### src/rtl/seg7_pkg.sv
// Shared definitions for the seven-segment display driver: canonical
// active-high segment patterns {a,b,c,d,e,f,g}, FSM state encoding and
// small arithmetic helpers used by the conversion engine.
package seg7_pkg;

    typedef enum logic [0:0] {
        ST_IDLE  = 1'b0,
        ST_SHIFT = 1'b1
    } state_t;

    localparam logic [6:0] SEG_0     = 7'b1111110;
    localparam logic [6:0] SEG_1     = 7'b0110000;
    localparam logic [6:0] SEG_2     = 7'b1101101;
    localparam logic [6:0] SEG_3     = 7'b1111001;
    localparam logic [6:0] SEG_4     = 7'b0110011;
    localparam logic [6:0] SEG_5     = 7'b1011011;
    localparam logic [6:0] SEG_6     = 7'b1011111;
    localparam logic [6:0] SEG_7     = 7'b1110000;
    localparam logic [6:0] SEG_8     = 7'b1111111;
    localparam logic [6:0] SEG_9     = 7'b1111011;
    localparam logic [6:0] SEG_DASH  = 7'b0000001;
    localparam logic [6:0] SEG_BLANK = 7'b0000000;

    // 10^n as a 32-bit constant; used to build the overflow threshold.
    function automatic logic [31:0] pow10(input int unsigned n);
        logic [31:0] acc;
        acc = 32'd1;
        for (int unsigned i = 0; i < n; i++) begin
            acc = acc * 32'd10;
        end
        return acc;
    endfunction

    // Double-dabble correction: a BCD nibble of 5 or more gets +3 before shifting.
    function automatic logic [3:0] dabble_adj(input logic [3:0] nib);
        if (nib >= 4'd5) begin
            return nib + 4'd3;
        end else begin
            return nib;
        end
    endfunction

endpackage

### src/rtl/seg7_digit_enc.sv
// Single-digit encoder: BCD nibble plus blank/dash overrides to a 7-segment
// pattern. Dash wins over blank; nibbles above 9 cannot occur in normal
// operation and are shown as a dash. active_low inverts the pattern so a
// lit segment is driven 0.
module seg7_digit_enc
    import seg7_pkg::*;
(
    input  logic [3:0] nibble,
    input  logic       blank,
    input  logic       dash,
    input  logic       active_low,
    output logic [6:0] seg
);

    logic [6:0] pat_s;

    // Select the active-high pattern, then apply panel polarity.
    always_comb begin
        pat_s = SEG_BLANK;
        if (dash) begin
            pat_s = SEG_DASH;
        end else if (blank) begin
            pat_s = SEG_BLANK;
        end else begin
            case (nibble)
                4'd0:    pat_s = SEG_0;
                4'd1:    pat_s = SEG_1;
                4'd2:    pat_s = SEG_2;
                4'd3:    pat_s = SEG_3;
                4'd4:    pat_s = SEG_4;
                4'd5:    pat_s = SEG_5;
                4'd6:    pat_s = SEG_6;
                4'd7:    pat_s = SEG_7;
                4'd8:    pat_s = SEG_8;
                4'd9:    pat_s = SEG_9;
                default: pat_s = SEG_DASH;
            endcase
        end
        if (active_low) begin
            seg = ~pat_s;
        end else begin
            seg = pat_s;
        end
    end

endmodule

### src/rtl/seg7_bin_display.sv
// Sign-magnitude binary to multi-digit seven-segment driver. A start pulse
// in IDLE loads the value; an iterative shift-add-3 engine then produces BCD
// over IN_W cycles and the display registers update together with a
// one-cycle done pulse. Define LZ_BLANK_EN to blank leading zero digits
// (digit 0 is always shown; overflow dashes take precedence).
module seg7_bin_display
    import seg7_pkg::*;
#(
    parameter int IN_W       = 8,
    parameter int DIGITS     = 3,
    parameter int ACTIVE_LOW = 1
) (
    input  logic                  clk,
    input  logic                  rst_n,
    input  logic                  start,
    input  logic [IN_W:0]         in,
    output logic                  busy,
    output logic                  done,
    output logic [DIGITS*7-1:0]   seg,
    output logic                  minus,
    output logic                  ovf
);

    localparam int               BCD_W    = DIGITS * 4;
    localparam int               CNT_W    = $clog2(IN_W);
    localparam logic [CNT_W-1:0] LAST_CNT = CNT_W'(IN_W - 1);
    localparam logic [31:0]      LIMIT    = pow10(DIGITS);
    localparam logic             POL_LOW  = (ACTIVE_LOW != 0) ? 1'b1 : 1'b0;
    localparam logic             LIT_ON   = ~POL_LOW;
    localparam logic [6:0]       BLANK_CODE = POL_LOW ? ~SEG_BLANK : SEG_BLANK;

    state_t                   state_r;
    state_t                   state_nx_s;
    logic                     load_s;
    logic                     shift_en_s;
    logic                     finish_s;

    logic [IN_W-1:0]          shift_r;
    logic [BCD_W-1:0]         bcd_r;
    logic [CNT_W-1:0]         cnt_r;
    logic                     sign_r;
    logic                     nz_r;
    logic                     ovf_nx_r;

    logic [BCD_W-1:0]         bcd_adj_s;
    logic [BCD_W+IN_W-1:0]    cat_s;
    logic [BCD_W-1:0]         bcd_sh_s;
    logic [IN_W-1:0]          shift_sh_s;
    logic [DIGITS-1:0]        blank_s;
    logic [DIGITS*7-1:0]      enc_seg_s;

    logic                     busy_r;
    logic                     done_r;
    logic [DIGITS*7-1:0]      seg_r;
    logic                     minus_r;
    logic                     ovf_r;

    // FSM state register.
    always_ff @(posedge clk) begin
        if (!rst_n) begin
            state_r <= ST_IDLE;
        end else begin
            state_r <= state_nx_s;
        end
    end

    // FSM next-state: IDLE waits for start, SHIFT runs IN_W steps.
    always_comb begin
        state_nx_s = state_r;
        case (state_r)
            ST_IDLE: begin
                if (start) begin
                    state_nx_s = ST_SHIFT;
                end else begin
                    state_nx_s = ST_IDLE;
                end
            end
            ST_SHIFT: begin
                if (cnt_r == LAST_CNT) begin
                    state_nx_s = ST_IDLE;
                end else begin
                    state_nx_s = ST_SHIFT;
                end
            end
            default: state_nx_s = ST_IDLE;
        endcase
    end

    // FSM control outputs: load, shift enable and final-step strobe.
    always_comb begin
        load_s     = 1'b0;
        shift_en_s = 1'b0;
        finish_s   = 1'b0;
        case (state_r)
            ST_IDLE: begin
                load_s = start;
            end
            ST_SHIFT: begin
                shift_en_s = 1'b1;
                finish_s   = (cnt_r == LAST_CNT);
            end
            default: begin
                load_s = 1'b0;
            end
        endcase
    end

    // One double-dabble step: correct each nibble, then shift {bcd, bin} left.
    always_comb begin
        bcd_adj_s = bcd_r;
        for (int k = 0; k < DIGITS; k++) begin
            bcd_adj_s[k*4 +: 4] = dabble_adj(bcd_r[k*4 +: 4]);
        end
        cat_s      = {bcd_adj_s, shift_r} << 1;
        bcd_sh_s   = cat_s[BCD_W+IN_W-1:IN_W];
        shift_sh_s = cat_s[IN_W-1:0];
    end

    // Conversion datapath: load on start, step while shifting, else hold.
    always_ff @(posedge clk) begin
        if (!rst_n) begin
            shift_r  <= '0;
            bcd_r    <= '0;
            cnt_r    <= '0;
            sign_r   <= 1'b0;
            nz_r     <= 1'b0;
            ovf_nx_r <= 1'b0;
        end else if (load_s) begin
            shift_r  <= in[IN_W-1:0];
            bcd_r    <= '0;
            cnt_r    <= '0;
            sign_r   <= in[IN_W];
            nz_r     <= |in[IN_W-1:0];
            ovf_nx_r <= (32'(in[IN_W-1:0]) >= LIMIT);
        end else if (shift_en_s) begin
            shift_r  <= shift_sh_s;
            bcd_r    <= bcd_sh_s;
            cnt_r    <= cnt_r + CNT_W'(1);
        end else begin
            shift_r  <= shift_r;
            bcd_r    <= bcd_r;
            cnt_r    <= cnt_r;
        end
    end

    // Leading-zero blanking mask for the BCD result being registered.
    always_comb begin
`ifdef LZ_BLANK_EN
        logic lead;
        blank_s = '0;
        lead    = 1'b1;
        for (int k = DIGITS - 1; k >= 1; k--) begin
            if (lead && (bcd_sh_s[k*4 +: 4] == 4'd0)) begin
                blank_s[k] = 1'b1;
            end else begin
                lead = 1'b0;
            end
        end
`else
        blank_s = '0;
`endif
    end

    for (genvar k = 0; k < DIGITS; k++) begin : g_dig
        seg7_digit_enc u_enc (
            .nibble     (bcd_sh_s[k*4 +: 4]),
            .blank      (blank_s[k]),
            .dash       (ovf_nx_r),
            .active_low (POL_LOW),
            .seg        (enc_seg_s[k*7 +: 7])
        );
    end

    // Output registers: status every cycle, display only on the final step.
    always_ff @(posedge clk) begin
        if (!rst_n) begin
            busy_r  <= 1'b0;
            done_r  <= 1'b0;
            seg_r   <= {DIGITS{BLANK_CODE}};
            minus_r <= ~LIT_ON;
            ovf_r   <= 1'b0;
        end else begin
            busy_r <= (state_nx_s == ST_SHIFT);
            done_r <= finish_s;
            if (finish_s) begin
                seg_r   <= enc_seg_s;
                ovf_r   <= ovf_nx_r;
                minus_r <= (sign_r && nz_r) ? LIT_ON : ~LIT_ON;
            end else begin
                seg_r   <= seg_r;
                ovf_r   <= ovf_r;
                minus_r <= minus_r;
            end
        end
    end

    assign busy  = busy_r;
    assign done  = done_r;
    assign seg   = seg_r;
    assign minus = minus_r;
    assign ovf   = ovf_r;

endmodule

### config.mk
export PLATFORM = asap7
export DESIGN_NAME = seg7_bin_display
export DESIGN_NICKNAME = d
export VERILOG_FILES = /design/src/rtl/seg7_pkg.sv /design/src/rtl/seg7_digit_enc.sv /design/src/rtl/seg7_bin_display.sv
export SDC_FILE = /design/constraint.sdc
export NUM_CORES = 1
export LEC_CHECK = 0
export ABC_AREA = 1
export BUFFER_PORTS_ARGS = -buffer_cell BUFx2_ASAP7_75t_R
export CAP_MARGIN = 10
export CORE_MARGIN = 1.2
export CORE_UTILIZATION = 40
export CORNER = WC
export CTS_CLUSTER_SIZE = 24
export DETAILED_ROUTE_END_ITERATION = 6
export PLACE_DENSITY_LB_ADDON = 0.15
export SLEW_MARGIN = 10
export SYNTH_ARGS = -nofsm -noshare
export SYNTH_HDL_FRONTEND = slang
export SYNTH_SLANG_ARGS = --single-unit
### constraint.sdc
# times in ps, capacitances in fF
create_clock -name clk -period 330 [get_ports clk]
set_clock_uncertainty 5 [all_clocks]
set_input_delay 66 -clock clk [delete_from_list [all_inputs] [get_ports clk]]
set_output_delay 66 -clock clk [all_outputs]
set_load 3 [all_outputs]
==> metrics.txt <==
unrepaired setup endpoints after global routing=yes; run status=finished with violations; Max Transition Viols Final=0; CTS sink count=49; vias per cell=5.740; crit start category=flip-flop; register area=14.29 um^2; post-place setup slack=-33.51 ps; XOR/XNOR share of the synthesized area=2.745%; area grow syn2layout=30.41%; final hold violation count=0; Finished Cell Area=53.33 um^2; RePlAce Congestion=0.5362; Hold Path Class=in2reg; R2R cell count=7; CP endpoint kind=flip-flop; Top-Level Pins=37; Avg Inst Size Synth=0.1203 um^2; share of cells above drive strength 1=50.11%; First-pass DRT Iterations=3; worst hold slack=18.12 ps; Worst VDD drop=2078 uV; CTS H-tree depth=2; Total GRT Usage=6.402%; Die Y=around 13 um; sequential-to-total area share from yosys stat=34.94%; combinational family with the most area after synthesis=compound AO/OA/AOI/OAI gates; FF-to-FF End=seg[13]; clock root buffer=BUFx2; DRC errors left=0; Simple-Gate Fraction of Synth Area=23.24%; CP most frequent cell=NAND2x2; Max Cap Viol=0; Pleak=768.7 nW; top_reg_cell synth=DFFHQNx1; number of global-route vias before repair=2929; die area=156.5 um^2; top cells by area, synth=DFFHQNx1 35%, OA21x2 9.7%, OAI21x1 6.3%; Synth Cell Area=40.90 um^2; post-synthesis compound-gate area fraction=29.06%; cell area power density=5516 nW/um^2; worst-skew pair later-pin latency=88 ps; Arr. time, crit path=435 ps; fillcell total=around 570; top cell type's share of synthesized area=34.94%; WL M2=between 300 and 400 um; CTS tree=built; CP Class=reg2reg; DR iter-0 viols=around 50; crit path from=bcd_r[1]; worst setup margin=-46.92 ps; FMAX=approximately 2700 MHz; CP required=approximately 390 ps; Worst Path Buf+Inv=1; Num CTS Buffers=5; Std-Cell Rows=36; total gr overflow=0; ant diodes=0; crit share post-route=114.2%; core box area=97.63 um^2; total via count in the routed design=approximately 3000; worst-margin pin slew=around 110 ps; Crit-path slowest cell=DFFHQNx1; effective utilization at floorplan=around two fifths; first-pass GRT wire length=between 1000 and 1500 um; Detailed Place HPWL=598.1 um; crit-path max FO=5; placed inst area=between 40 and 50 um^2; Power, Total=294.2 uW; Period minus WS final=376.9 ps; port bufs=35; Mapped Cells=340; Adder-Cell Fraction of Synth Area=0%; Net Count, Synth=about 350; Routed M4 length=48 um; routed wire length per instance=1.489 um; #FFs+latches synth=49; Yosys cell types=29; ANT nets after route=0; Ys Warns=1; crit path capture=seg[13]; Async SR Flop Fraction=0%; multi-input gate area in the final layout=23.27 um^2; slew margin rel.=64.71%; routed length on M3=a little under 400 um; Worst-path clk slew=roughly 75 ps; violated checks=setup timing; dominant cell type by area after synthesis=DFFHQNx1; Final nets=around 460; Top delay family on crit path=simple AND/OR/NAND/NOR gates; R2R Path Start=bcd_r[1]; largest buffer count on any clock path=2; Routed WL=about 780 um; width of the die=~13 um; Reg2Reg Setup Slack=-47 ps; Final setup viols=28; Critical Path Stages=7; CP max stage delay=between 100 and 150 ps; largest net degree at the start of global routing=26; CP Cell Sequence=NAND2x2 -> AND2x4 -> XOR2x2 -> BUFx3 -> OAI21x1 -> NAND3x1 -> NAND2x2
## cells in the mapped netlist, types with 5 or more instances
master     n
INVx1     57
DFFHQNx1  49
OA21x2    39
NOR2x1    29
NAND2x1   25
AO21x1    22
OAI21x1   22
AND2x2    15
AOI21x1   13
BUFx2     10
AND3x1     7
XOR2x2     7
NAND2x2    6
OAI22x1    5
## power by group
| part | internal, mW | switching (mW) |
|---|---|---|
| Clock | 0.0283 | 0.0467 |
| Sequential | 0.143 | 0.00327 |
| Combinational | 0.0350 | 0.0375 |
## how the worst min path moves through the flow
stage / from / to / slack [ps] / cells after the start
after detailed placement: minus / minus / 73 / 1
after global placement: seg[16] / seg[16] / 74 / 1
after floorplan: minus / minus / 70 / 1
after global routing: in[8] / sign_r / 10 / 4
after CTS: rst_n / done / 11 / 2
final: in[8] / sign_r / 18 / 4
## cells in the final DEF, fill, tap and decap left out, types with 13 or more instances in the layout
cell type | Yosys | routed
AO21x1 | 22 | 22
AOI21x1 | 13 | 13
BUFx2 | 10 | 82
BUFx3 | 1 | 26
DFFHQNx1 | 49 | 49
INVx1 | 57 | 48
NAND2x1 | 25 | 21
NOR2x1 | 29 | 23
OA21x2 | 39 | 39
OAI21x1 | 22 | 22
## kinds of logic after synthesis
logic type | after synthesis
flops | 49
xor+xnor | 7
other cells | 1
simple gates | 96
compound gates | 110
buf+inv | 77
## state kept, by name (all words and copies together), names as in the netlist
signal,flops
seg,21
bcd_r,12
shift_r,8
cnt_r,3
busy,1
done,1
minus,1
nz_r,1
sign_r,1
## timing repair
action / CTS / global route
cloned: 0 / 2
hold buffers: 1 / 1
endpoints found under the hold margin: 1 / 1
resized for setup: 28 / 33
endpoints found under the setup margin: 36 / 39
pin swaps: 16 / 24
setup buffers: 7 / 7
## tightest hold or removal path, cell delays in order
cell	delay (ps)
BUFx2	23
BUFx2	27
OAI21x1	17
AOI21x1	13
## layout make-up
type / instances / share of cell area (%)
inverters: 64 / 5.796
tie cells: 1 / 0.08201
clock buffers: 7 / 1.285
well taps: 72 / 3.937
flip-flops and latches: 49 / 26.79
multi-input cells: 213 / 43.63
repair buffers: 116 / 18.29
clock inverters: 1 / 0.1914
## routing by layer
metal / vias up / global-route usage, % / part of all wire (%)
M1: 1300 / - / -
M2: 1595 / 14.29 / 42
M7: - / 0 / 0
M4: 21 / 2.152 / 6.2
M5: 0 / 1.283 / 2.2
M3: 86 / 13.23 / 50
M6: 0 / 0 / 0
## through the flow
stage               util, %  TNS (ps)  std cells
floorplan                 -    -688.6        340
global placement      51.09    -505.7        500
detailed placement    51.09    -549.6        500
CTS                   53.17    -782.2        516
global route          54.63     -1147        523
finish                54.63    -756.6        523
No activity file was read; power rests on OpenSTA's default activity.
